<file path="src/rtl/mul_seq_ctrl_if.sv">
// EX-stage hookup of the MUL sequencer: operands and control from the pipeline,
// and the stall/result returned to it.
interface mul_seq_ctrl_if #(
  parameter int WIDTH = 32
);
  logic             valid_i;
  logic [3:0]       ALUCtrl_i;
  logic [WIDTH-1:0] src1_i;
  logic [WIDTH-1:0] src2_i;
  logic             flush_i;
  logic             stall_o;
  logic [WIDTH-1:0] result_o;
  logic             result_valid_o;

  modport master (
    output valid_i, ALUCtrl_i, src1_i, src2_i, flush_i,
    input  stall_o, result_o, result_valid_o
  );

  modport slave (
    input  valid_i, ALUCtrl_i, src1_i, src2_i, flush_i,
    output stall_o, result_o, result_valid_o
  );
endinterface

</file>
<file path="src/rtl/mul_seq_ctrl.sv">
// Iterative shift-add MUL sequencer: stalls the pipeline one cycle per multiplier
// bit, then presents the low WIDTH product bits for a single cycle.
module mul_seq_ctrl #(
  parameter int WIDTH      = 32,
  parameter bit EARLY_TERM = 1'b1
) (
  input  logic           clk_i,
  input  logic           rst_i,
  mul_seq_ctrl_if.slave  bus
);

  typedef enum logic [1:0] {S_IDLE, S_BUSY, S_DONE} state_t;

  localparam logic [3:0]    ALU_MUL  = 4'b0011;
  localparam int            CW       = (WIDTH > 1) ? $clog2(WIDTH) : 1;
  localparam logic [CW-1:0] CNT_LAST = CW'(WIDTH - 1);

  state_t           r_state;
  logic [WIDTH-1:0] r_acc;
  logic [WIDTH-1:0] r_mcand;
  logic [WIDTH-1:0] r_mplr;
  logic [CW-1:0]    r_cnt;
  logic [WIDTH-1:0] r_result;
  logic             r_result_valid;

  logic             w_start;
  logic             w_last;
  logic [WIDTH-1:0] w_acc_nxt;

  // Gated by reset so stall is forced low while reset is held, even with a MUL in EX.
  assign w_start   = rst_i & bus.valid_i & (bus.ALUCtrl_i == ALU_MUL) & ~bus.flush_i;
  assign w_acc_nxt = r_mplr[0] ? (r_acc + r_mcand) : r_acc;
  assign w_last    = (r_cnt == CNT_LAST) ||
                     (EARLY_TERM && (r_mplr[WIDTH-1:1] == '0));

  always_ff @(posedge clk_i or negedge rst_i) begin
    if (!rst_i) begin
      r_state        <= S_IDLE;
      r_acc          <= '0;
      r_mcand        <= '0;
      r_mplr         <= '0;
      r_cnt          <= '0;
      r_result       <= '0;
      r_result_valid <= 1'b0;
    end else begin
      case (r_state)
        S_IDLE: begin
          r_result_valid <= 1'b0;
          if (w_start) begin
            r_mcand <= bus.src1_i;
            r_mplr  <= bus.src2_i;
            r_acc   <= '0;
            r_cnt   <= '0;
            r_state <= S_BUSY;
          end
        end
        S_BUSY: begin
          if (bus.flush_i) begin
            r_state <= S_IDLE;
          end else begin
            r_acc   <= w_acc_nxt;
            r_mcand <= r_mcand << 1;
            r_mplr  <= r_mplr >> 1;
            r_cnt   <= r_cnt + 1'b1;
            if (w_last) begin
              r_state        <= S_DONE;
              r_result       <= w_acc_nxt;
              r_result_valid <= 1'b1;
            end
          end
        end
        S_DONE: begin
          r_state        <= S_IDLE;
          r_result_valid <= 1'b0;
        end
        default: begin
          r_state        <= S_IDLE;
          r_result_valid <= 1'b0;
        end
      endcase
    end
  end

  assign bus.stall_o        = (r_state == S_BUSY) | ((r_state == S_IDLE) & w_start);
  assign bus.result_o       = r_result;
  assign bus.result_valid_o = r_result_valid;

endmodule

</file>
<file path="src/flat_wrapper.sv">
// flat-port wrapper written by rule: the top's interface ports become plain ports
module mul_seq_ctrl_flat 
#(
  parameter int WIDTH      = 32,
  parameter bit EARLY_TERM = 1'b1
)
  (clk_i, rst_i, bus_valid_i, bus_ALUCtrl_i, bus_src1_i, bus_src2_i, bus_flush_i, bus_stall_o, bus_result_o, bus_result_valid_o);
  mul_seq_ctrl_if #(.WIDTH(WIDTH)) bus_i ();
  input  logic clk_i;
  input  logic rst_i;
  input wire logic [$bits(bus_i.valid_i)-1:0] bus_valid_i;
  input wire logic [$bits(bus_i.ALUCtrl_i)-1:0] bus_ALUCtrl_i;
  input wire logic [$bits(bus_i.src1_i)-1:0] bus_src1_i;
  input wire logic [$bits(bus_i.src2_i)-1:0] bus_src2_i;
  input wire logic [$bits(bus_i.flush_i)-1:0] bus_flush_i;
  output wire logic [$bits(bus_i.stall_o)-1:0] bus_stall_o;
  output wire logic [$bits(bus_i.result_o)-1:0] bus_result_o;
  output wire logic [$bits(bus_i.result_valid_o)-1:0] bus_result_valid_o;
  assign bus_i.valid_i = bus_valid_i;
  assign bus_i.ALUCtrl_i = bus_ALUCtrl_i;
  assign bus_i.src1_i = bus_src1_i;
  assign bus_i.src2_i = bus_src2_i;
  assign bus_i.flush_i = bus_flush_i;
  assign bus_stall_o = bus_i.stall_o;
  assign bus_result_o = bus_i.result_o;
  assign bus_result_valid_o = bus_i.result_valid_o;
  mul_seq_ctrl #(.WIDTH(WIDTH), .EARLY_TERM(EARLY_TERM)) u_core (.clk_i(clk_i), .rst_i(rst_i), .bus(bus_i));
endmodule
</file>
<file path="config.mk">
export PLATFORM = ihp-sg13g2
export DESIGN_NAME = mul_seq_ctrl_flat
export DESIGN_NICKNAME = d
export VERILOG_FILES = /design/src/rtl/mul_seq_ctrl_if.sv /design/src/rtl/mul_seq_ctrl.sv /design/src/flat_wrapper.sv
export SDC_FILE = /design/constraint.sdc
export NUM_CORES = 1
export LEC_CHECK = 0
export BUFFER_PORTS_ARGS = -buffer_cell sg13g2_buf_1
export CELL_PAD_IN_SITES_DETAIL_PLACEMENT = 1
export CELL_PAD_IN_SITES_GLOBAL_PLACEMENT = 1
export CORE_UTILIZATION = 47
export DETAILED_ROUTE_END_ITERATION = 16
export PLACE_DENSITY_LB_ADDON = 0.1
export SYNTH_ARGS = -nofsm -noshare
export SYNTH_HDL_FRONTEND = slang
export SYNTH_SLANG_ARGS = --single-unit
</file>
<file path="constraint.sdc">
create_clock -name clk_i -period 2.7 [get_ports clk_i]
set_input_delay 0.54 -clock clk_i [delete_from_list [all_inputs] [get_ports clk_i]]
set_output_delay 0.54 -clock clk_i [all_outputs]
set_load 0.05 [all_outputs]
</file>
======== Word level (Yosys, flattened, before mapping) ========
Cells that the tools add are included.
word-level totals
  logic and storage cells ................. 50
  input bits .............................. 72
  register bits ........................... 136
  output and inout port bits .............. 34
cells by class
  mux-type cells .......................... 20
  equality and inequality tests ........... 7
  bitwise operators ....................... 6
  add/subtract/negate cells ............... 2
  reductions and logical operators ........ 8
operator list
  kind                 number
  $mux 32              7
  $pmux 32 s2          3
  $add 32x32->32       1
  $logic_not 31->1     1
  $mux 5               2
  $pmux 5 s2           1
  $mux 2               3
  $reduce_and 3->1     2
  $add 5x1->5 const B  1
  $eq 5x5->1 const B   1
  $and 1x1->1          4
  $eq 4x2->1 const B   1
  $ne 2x1->1 const B   2
  $pmux 2 s2           1
  $reduce_and 2->1     2
  $mux 1               3
  $ne 3x2->1 const B   1
  $eq 2x1->1 const B   1
  $logic_not 2->1      1
  $ne 2x2->1 const B   1
  $reduce_bool 2->1    1
  $logic_or 1x1->1     1
  $not 1->1            1
  $or 1x1->1           1

======== Logic depth before layout (Yosys ltp) ========
Gate-level depths: netlist of the first run.
  word-level depth ........................ 5
  mapped depth ............................ 14
  mapped depth without buffers ............ 11

======== Worst setup path after synthesis of the first run ========
OpenSTA, ideal clock, no wires.
  kind .................................... flip-flop to flip-flop
  from .................................... reg u_core.r_mcand[14]
  to ...................................... reg u_core.r_acc[31]
  stages on the path, launching flop included .. 15
  data required time ...................... 2.573 ns
  clock period less this slack ............ 1.900 ns
  setup slack ............................. 0.800 ns
  path buffers ............................ 3
  library setup time ...................... 0.127 ns
  arrival time ............................ 1.772 ns
  cells stage by stage .................... dfrbpq_1 -> buf_8 -> or2_1 -> buf_2 -> nand3_1 -> or4_1 -> a21o_1 -> a22oi_1 -> a21oi_2 -> a221oi_1 -> o21ai_1 -> nand3_1 -> buf_2 -> mux2_1 -> o21ai_1
between the ends
  word-level cells in the longest chain between the ends .. 4
RTL lines
  element                   RTL line            source
  start: declaration        mul_seq_ctrl.sv:20  logic [WIDTH-1:0] r_mcand;
  start signal: assignment  mul_seq_ctrl.sv:50  r_mcand <= bus.src1_i;
  start signal: assignment  mul_seq_ctrl.sv:62  r_mcand <= r_mcand << 1;
  $add 32x32->32            mul_seq_ctrl.sv:32  assign w_acc_nxt = r_mplr[0] ? (r_acc + r_mcand) : r_acc;
  $mux 32                   mul_seq_ctrl.sv:32
  $mux 32                   mul_seq_ctrl.sv:58  if (bus.flush_i) begin
  $pmux 32 s2               mul_seq_ctrl.sv:46  case (r_state)
  end signal: assignment    mul_seq_ctrl.sv:61  r_acc <= w_acc_nxt;
  end: declaration          mul_seq_ctrl.sv:19  logic [WIDTH-1:0] r_acc;
Every way passes these cells. The select of a mux whose other input is x is not followed.
A chain may end at the register's enable or synchronous reset.

======== Worst setup path after layout of the first run ========
  from .................................... reg u_core.r_mcand[16]
  to ...................................... reg u_core.r_acc[31]
Same word-level chain as after synthesis.

==> results.yml, run 1 <==
route:
  wl_metal4_um: 649
  drt-metal2-wl_mm: 19.7
  remaining_drc_errors: 0
  wl_metal3_mm: 15.4
  drt_wl_total_mm: 35.7
  drtAntennaViolNets: 0
  drt-initial-drc-count: 412
  wl_per_cell_um: 28.2
  vias_per_cell: 6.34
  via_count: 8038
  first_pass_iters: 4
run_status:
  violations: "fanout limit"
  status: "finished with violations"
synthesis:
  syn_avg_cell_area_um2: 14.4
  ys.warnings.count: 1
  synth-seq-cells: 136
  synth_fp_nets: 1170
  ys_types: 34
  syn_area_um2: 15800
  yosys.area.top_type: "dfrbpq_1"
  synth_flop_cell: "dfrbpq_1"
  synth.area.top_cells: "dfrbpq_1, o21ai_1, nand2_1"
  synth_top_area_share_pct: 42.1
  synth.yosys.seq_area_share_pct: 42.1
  synthCells: 1098
hold_path:
  hp-start: "u_core.bus.result_o[12]$_DFFE_PN0P_"
  hold_class: "reg -> reg"
critical_path:
  path_max_fanout: 7
  endpoint: "u_core.r_acc[31]$_DFFE_PN0P_"
  reg2regPathDepth: 12
  start_kind: "register"
  arrival_ns: 2.60
  cp-end-kind: "register"
  worstSetupPathType: "reg -> reg"
  timing.reg2reg.setup_slack_ns: 0.34
  worstSetupStartpoint: "u_core.r_mcand[16]$_DFFE_PN0P_"
  cp.required_ns: 2.94
  r2r_start: "u_core.r_mcand[16]$_DFFE_PN0P_"
  r2r-end: "u_core.r_acc[31]$_DFFE_PN0P_"
flow_run:
  cap_violations: 0
floorplan:
  num_rows: 48
  die-area_um2: 47800
  io_pins: 106
  tap_cells: 0
  start_util_pct: 47.7
  core_um2: 33200
  die_x_um: 219
  fp.dieH_um: 219
placement:
  gp_congestion: 0.533
  dp_slack_ns: 0.391
  place_area_um2: 16500
  placement.io_buffers: 105
  dpl.hpwl_mm: 28.1
global_routing:
  overflow: 0
  grt_pass1_vias: 8440
  grt_max_degree: 17
  track_usage_pct: 9.99
  grt_pass1_wl_mm: 56.1
  grt_antenna_before_repair: 0
pwr:
  ir_worst_vdd_mv: 11.5
  power_uw: 7240
  p_leak_uw: 0.929
  power.density_nw_per_um2: 402
clocking:
  clk_latency_ns: 0.38
  clkTransAtPathRegs_ns: 0.02
  cts.sink_count: 136
  ctsResizeCount: 0
  htreeDepth: 5
  postCtsHoldBufs: 0
  numCtsBuffers: 49
  postCtsSetupBuffers: 0
  cts_tree: "built"
  cts_root_buffer: "buf_8"
  clockBufferDepth: 3
timing:
  clock.fmax_ghz: 0.423
  drv_fanout: 1
  fin_ws_ns: 0.336
  fin_skew_ns: 0.0196
  fin_crit_ns: 2.36
  finalHoldViolCount: 0
  tns_ns: 0
  setup_violations: 0
  slew_violations: 0
  rsz0062_at_grt: "no"
  relSlewSlack_pct: 86.4
  period_share_pct: 87.6
  tightest_slew_ns: 0.342
layout:
  final_common_cell: "buf_1"
  diodes: 0
  nets: 1333
  drive_gt1_share_pct: 4.50
  final_cell_area_um2: 18000
  final_cell_mix: "buf_1, nand2_1, o21ai_1"
  syn_to_final_growth_pct: 13.7
-- sequential cells by signal, indices dropped and copies added (netlist names) --
register                   count
u_core.bus.result_valid_o      1
u_core.bus.result_o           32
u_core.r_mcand                32
u_core.r_state                 2
u_core.r_cnt                   5
u_core.r_acc                  32
u_core.r_mplr                 32
-- critical path: stages, from the launching register on --
cell and delay [ns]:
dfrbpq_1 0.20, buf_1 0.15, nor2_2 0.07, or3_1 0.21, a221oi_1 0.26, nand2_1 0.10
a22oi_1 0.19, a21oi_2 0.19, a221oi_1 0.28, o21ai_1 0.16, nand3_1 0.15, mux2_1 0.19
o21ai_1 0.08
-- area by class of cell --
class                      instances  area, um2
clock inverter                     8       43.5
clock buffer                      49       1500
sequential                       136       6660
multi-input combinational        822       8000
fill                            2304      15200
inverter                          29        158
timing repair buffer             223       1630
-- metrics by stage --
stage / util [%] / hold WS [ns] / std cells
after CTS: 54.3 / 0.281 / 1267
after global routing: 54.3 / 0.296 / 1267
after detailed placement: 49.6 / 0.275 / 1210
after global placement: 49.6 / 0.271 / 1210
after floorplan: - / 0.270 / 1098
final: 54.3 / 0.277 / 1267
-- synthesized netlist by cell type, types with 4 or more instances --
cell,count
nor2_1,53
xor2_1,26
buf_1,81
nand3b_1,7
buf_2,19
nand2b_1,13
xnor2_1,34
or3_1,4
nand2_1,153
mux2_1,11
nand3_1,20
nor3_1,35
dfrbpq_1,136
a21o_1,38
buf_8,10
a21oi_1,99
or2_1,19
and2_1,75
o21ai_1,142
nor4_1,15
nand4_1,15
a22oi_1,15
a221oi_1,27
inv_1,29
and3_1,5
-- worst min-delay path by stage --
stage	slack [ns]	end	cells past startpoint
global route	0.30	u_core.bus.result_o[19]$_DFFE_PN0P_	2
finish	0.28	u_core.bus.result_o[12]$_DFFE_PN0P_	2
floorplan	0.27	u_core.r_cnt[3]$_DFFE_PN0P_	1
global placement	0.27	u_core.bus.result_o[4]$_DFFE_PN0P_	2
detailed placement	0.27	u_core.bus.result_o[4]$_DFFE_PN0P_	2
CTS	0.28	u_core.bus.result_o[4]$_DFFE_PN0P_	2
-- per-layer routing --
metal	vias up	part of all wire, %	GRT usage, %
Metal4	0	1.8	0
Metal1	4219	-	-
Metal5	-	0	0
Metal3	106	43	15.3
Metal2	3713	55	25.8
-- power breakdown --
part           internal, uW  switching (uW)
clock                  1760             744
combinational           527             780
sequential             3160             268
total                  5450            1790
-- cell families after synthesis --
logic type / Yosys count / synth area share (%)
AO/OA/AOI/OAI: 323 / 20.5
XOR/XNOR: 60 / 5.50
buffers and inverters: 140 / 7.38
flip-flops: 136 / 42.1
multiplexers: 11 / 1.26
AND/OR/NAND/NOR: 428 / 23.2
Power figures use the tool's default switching activity.
==> run 2, diff against run 1 <==
CORE_UTILIZATION = 50   (was 47)
clock period = 2.9 ns   (was 2.7 ns; I/O delays follow)
==> run 2 against run 1 <==
Compared with the run above:
- clock power decreased by 7%
- global-route usage increased by 0.62 points
- utilization increased by 4.2 points
- highest routed layer unchanged
- wire length about the same
- non-clock buffer count increased by 7
- sequential cell count unchanged
- combinational power decreased by 7%
- register-to-register slack improved by 0.28 ns
- the run still ends with fanout limit unresolved
- via count increased by 1.9%
- worst setup slack improved by 0.28 ns
- hold slack improved by 0.0032 ns
==> results.yml, run 2 (synthesized netlist as in run 1, its figures left out) <==
timing:
  drv_fanout: 1
  period_share_pct: 78.6
  tns_ns: 0
  relSlewSlack_pct: 81.1
  hold_slack_ns: 0.280
  tightest_slew_ns: 0.473
  clock.fmax_ghz: 0.439
  finalHoldViolCount: 0
  slew_violations: 0
  fin_crit_ns: 2.28
  rsz0062_at_grt: "no"
  fin_ws_ns: 0.620
  setup_violations: 0
  fin_skew_ns: 0.00662
critical_path:
  path_max_fanout: 8
  arrival_ns: 2.53
  worstSetupPathType: "reg -> reg"
  slowest_delay_ns: 0.25
  timing.reg2reg.setup_slack_ns: 0.62
  worstSetupStartpoint: "u_core.r_mcand[8]$_DFFE_PN0P_"
  crit_family: "compound AO/OA/AOI/OAI gates"
  r2r_start: "u_core.r_mcand[8]$_DFFE_PN0P_"
  cp_cell_sequence: "buf_1, xor2_1, nand3_1, or4_1, a21o_1, a22oi_1, a21oi_2, a221oi_1, or3_1, nand3_1, xnor2_1, mux2_1"
  crit_cells: 12
  start_kind: "register"
  reg2regPathDepth: 12
  cp-end-kind: "register"
  cp.required_ns: 3.15
  slowest_stage: "a221oi_1"
  endpoint: "u_core.bus.result_o[29]$_DFFE_PN0P_"
  r2r-end: "u_core.bus.result_o[29]$_DFFE_PN0P_"
  cp_common_cell: "nand3_1"
  critPathBufInv: 1
floorplan:
  fp.dieH_um: 213
  die-area_um2: 45300
  io_pins: 106
  die_x_um: 213
  tap_cells: 0
  num_rows: 46
  start_util_pct: 51.3
  core_um2: 30900
layout:
  syn_to_final_growth_pct: 14.0
  fillers: 2148
  final_common_cell: "buf_1"
  diodes: 0
  ff_latch_area_um2: 6660
  final_cell_mix: "buf_1, nand2_1, o21ai_1"
  nets: 1340
  final_cell_area_um2: 18000
  drive_gt1_share_pct: 4.79
  multiInputGateArea_um2: 8000
pwr:
  ir_worst_vdd_mv: 6.94
  power.density_nw_per_um2: 374
  p_leak_uw: 0.778
  power_uw: 6750
clocking:
  clockBufferDepth: 3
  postCtsHoldBufs: 0
  numCtsBuffers: 49
  ctsResizeCount: 0
  htreeDepth: 5
  postCtsSetupBuffers: 0
  cts.sink_count: 136
  clkTransAtPathRegs_ns: 0.03
  cts_tree: "built"
  cts_root_buffer: "buf_8"
  clk_latency_ns: 0.37
flow_run:
  cap_violations: 0
route:
  drtAntennaViolNets: 0
  vias_per_cell: 6.43
  wl_metal4_um: 841
  drt-metal2-wl_mm: 19.3
  remaining_drc_errors: 0
  via_count: 8193
  drt_wl_total_mm: 35.6
  wl_per_cell_um: 28.0
  first_pass_iters: 4
  wl_metal3_mm: 15.5
  drt-initial-drc-count: 399
hold_path:
  hold_class: "reg -> reg"
global_routing:
  overflow: 0
  grt_max_degree: 17
  grt_antenna_before_repair: 0
  grt_pass1_vias: 8581
  grt_pass1_wl_mm: 56.8
  track_usage_pct: 10.6
placement:
  placement.io_buffers: 105
  dp_slack_ns: 0.673
  gp_congestion: 0.523
  dpl.hpwl_mm: 27.5
  place_area_um2: 16500
run_status:
  violations: "fanout limit"
  status: "finished with violations"
-- run 2: cell types whose count changed in the layout (fill, tap and decap cells not counted) --
cell	change
buf_2	+5
buf_1	+3
buf_8	-1
-- run 2: per-layer routing --
| metal | vias up | track usage, % | part of all wire (%) |
|---|---|---|---|
| Metal1 | 4224 | - | - |
| Metal2 | 3833 | 27.0 | 54 |
| Metal3 | 136 | 16.3 | 43 |
| Metal4 | 0 | 0.205 | 2.4 |
| Metal5 | - | 0 | 0 |
-- run 2: cell type report --
type                    count  share of cell area (%)
flip-flops and latches    136                    36.9
clock inverters             8                   0.241
repair buffers            230                    9.30
inverters                  29                   0.875
multi-input cells         822                    44.3
clock buffers              49                    8.33
-- run 2: power breakdown --
part           switching, uW  internal (uW)  total [uW]
Clock                    695           1640        2340
Combinational            728            492        1220
Sequential               246           2940        3190
-- run 2: tightest hold or removal path: cells and delay by family, from the launching register on --
kind,cells,cell delay (ns)
AO/OA/AOI/OAI,1,0.04
flip-flops,1,0.17
AND/OR/NAND/NOR,1,0.04
-- run 2: worst min path at each step --
stage	from	end	cells after the start
2_1_floorplan	u_core.r_cnt[3]$_DFFE_PN0P_	u_core.r_cnt[3]$_DFFE_PN0P_	1
3_3_place_gp	u_core.bus.result_o[13]$_DFFE_PN0P_	u_core.bus.result_o[13]$_DFFE_PN0P_	2
3_5_place_dp	u_core.bus.result_o[6]$_DFFE_PN0P_	u_core.bus.result_o[6]$_DFFE_PN0P_	2
4_1_cts	u_core.bus.result_o[16]$_DFFE_PN0P_	u_core.bus.result_o[16]$_DFFE_PN0P_	2
5_1_grt	u_core.bus.result_o[13]$_DFFE_PN0P_	u_core.bus.result_o[13]$_DFFE_PN0P_	2
6_report	u_core.bus.result_o[16]$_DFFE_PN0P_	u_core.bus.result_o[16]$_DFFE_PN0P_	2
-- run 2: metrics by stage --
step,util (%),std cells
3_5_place_dp,53.4,1217
4_1_cts,58.4,1274
2_1_floorplan,-,1098
3_3_place_gp,53.4,1216
6_report,58.4,1274
5_1_grt,58.4,1274
==> run 3, diff against run 2 <==
CORE_UTILIZATION = 47   (was 50)
clock period = 2.37 ns   (was 2.9 ns; I/O delays follow)
==> run 3 against run 2 <==
Compared with the run above:
- the run still ends with fanout limit unresolved
- final cell count fell by 0.24%
- clock skew rose by 0.0086 ns
- critical path type unchanged
- register-to-register slack got worse by 0.44 ns
- hold slack got worse by 0.013 ns
- first-iteration DRC count rose by 6.5%
- fmax rose by 4.1%
==> results.yml, run 3 (synthesized netlist as in run 1, its figures left out) <==
hold_path:
  hold_class: "in -> reg"
  hp-start: "bus_src1_i[0]"
clocking:
  cts.sink_count: 136
  cts_tree: "built"
  clk_latency_ns: 0.38
  clkTransAtPathRegs_ns: 0.03
  cts_root_buffer: "buf_8"
  htreeDepth: 5
  numCtsBuffers: 49
  clockBufferDepth: 3
route:
  drt_wl_total_mm: 35.6
  drt-initial-drc-count: 425
  remaining_drc_errors: 0
  wl_metal3_mm: 15.5
  wl_metal4_um: 546
  first_pass_iters: 5
  via_count: 8042
  wl_per_cell_um: 28.0
  drtAntennaViolNets: 0
  vias_per_cell: 6.33
  drt-metal2-wl_mm: 19.5
placement:
  gp_congestion: 0.540
  dpl.hpwl_mm: 28.2
  placement.io_buffers: 105
timing:
  drv_fanout: 1
  finalHoldViolCount: 0
  relSlewSlack_pct: 86.9
  fin_skew_ns: 0.0153
  period_share_pct: 92.4
  tns_ns: 0
  setup_violations: 0
  tightest_slew_ns: 0.328
  fin_crit_ns: 2.19
  rsz0062_at_grt: "no"
  clock.fmax_ghz: 0.456
  slew_violations: 0
layout:
  post-route-util_pct: 54.4
  nets: 1337
  fillers: 2297
  final_common_cell: "buf_1"
  final_cell_mix: "buf_1, nand2_1, o21ai_1"
  multiInputGateArea_um2: 8010
  ff_latch_area_um2: 6660
  syn_to_final_growth_pct: 14.0
  diodes: 0
  drive_gt1_share_pct: 4.80
floorplan:
  num_rows: 48
  die-area_um2: 47800
  core_um2: 33200
  tap_cells: 0
  io_pins: 106
  start_util_pct: 47.7
  die_x_um: 219
  fp.dieH_um: 219
critical_path:
  start_kind: "register"
  timing.reg2reg.setup_slack_ns: 0.18
  cp.required_ns: 2.60
  cp-end-kind: "register"
  r2r_start: "u_core.r_mcand[4]$_DFFE_PN0P_"
  worstSetupPathType: "reg -> reg"
  arrival_ns: 2.42
  worstSetupStartpoint: "u_core.r_mcand[4]$_DFFE_PN0P_"
  path_max_fanout: 7
run_status:
  status: "finished with violations"
  violations: "fanout limit"
flow_run:
  cap_violations: 0
pwr:
  ir_worst_vdd_mv: 16.7
  switching_share_pct: 24.9
  power.density_nw_per_um2: 458
  switching_power_uw: 2050
  pwr-share-clk_pct: 34.7
  combPwrFrac_pct: 18.2
  p_seq_share_pct: 47.2
  p_leak_uw: 0.931
  internal_power_uw: 6210
global_routing:
  grt_antenna_before_repair: 0
  track_usage_pct: 10.0
  grt_pass1_vias: 8597
  overflow: 0
  grt_pass1_wl_mm: 56.7
  grt_max_degree: 17
==> run 3: cell types whose count changed in the layout (fill, tap and decap cells not counted) <==
cell and delta:
buf_1 -2, a21o_1 -1, a21o_2 +1, buf_2 -3
buf_4 +1, buf_8 +1
==> run 3: metal layers <==
layer	GRT usage, %	part of all wire (%)	up-vias
Metal5	0	0	-
Metal3	15.7	44	90
Metal2	25.4	55	3732
Metal1	-	-	4220
Metal4	0.0184	1.5	0
==> run 3: path summary, 6_finish.rpt <==
| kind | cells after the start | to |
|---|---|---|
| max in group asynchronous | 6 | u_core.r_mcand[9]$_DFFE_PN0P_ |
| worst max-delay path | 11 | u_core.r_acc[29]$_DFFE_PN0P_ |
| min in group asynchronous | 1 | u_core.r_mplr[3]$_DFFE_PN0P_ |
| worst max register to register | 11 | u_core.r_acc[29]$_DFFE_PN0P_ |
| worst min-delay path | 3 | u_core.r_mcand[0]$_DFFE_PN0P_ |
| worst min register to register | 2 | u_core.bus.result_o[5]$_DFFE_PN0P_ |
==> run 3: final cells by class <==
type,count,area share [%]
Clock inverter,8,0.241
Clock buffer,49,8.33
Timing Repair Buffer,227,9.28
Inverter,29,0.875
Multi-Input combinational cell,822,44.4
Sequential cell,136,36.9
==> run 3: critical path: stages (launching register included) <==
cell and delay [ns]:
dfrbpq_1 0.25, nor2_1 0.12, or4_1 0.21, or4_1 0.18
a21o_1 0.15, a22oi_1 0.15, a21oi_2 0.17, a221oi_1 0.25
or3_1 0.15, nand3_1 0.14, or2_1 0.15, a22oi_1 0.11
==> run 3: timing repair <==
action                                  CTS  global route
setup buffers                             0             0
hold buffers                              0             0
gates resized for setup                   0             1
endpoints found under the setup margin    0             3
==> run 3: power by group through the flow <==
stage | sequential, uW | clock, uW | combinational (uW)
after global routing | 3950 | 3010 | 1680
after detailed placement | 3920 | 0 | 1500
after global placement | 3920 | 0 | 1470
after CTS | 3900 | 2890 | 1510
final | 3900 | 2870 | 1500
after floorplan | 3740 | 0 | 1320
==> run 3: stage by stage <==
stage,area (um2),cells,setup slack (ns),hold slack [ns],power (uW)
CTS,18000,1271,0.195,0.242,8300
floorplan,15800,1098,0.470,0.270,5060
detailed placement,16500,1214,0.199,0.274,5420
finish,18000,1271,0.179,0.267,8270
global placement,16500,1214,0.253,0.269,5390
global route,18000,1271,0.000988,0.249,8630
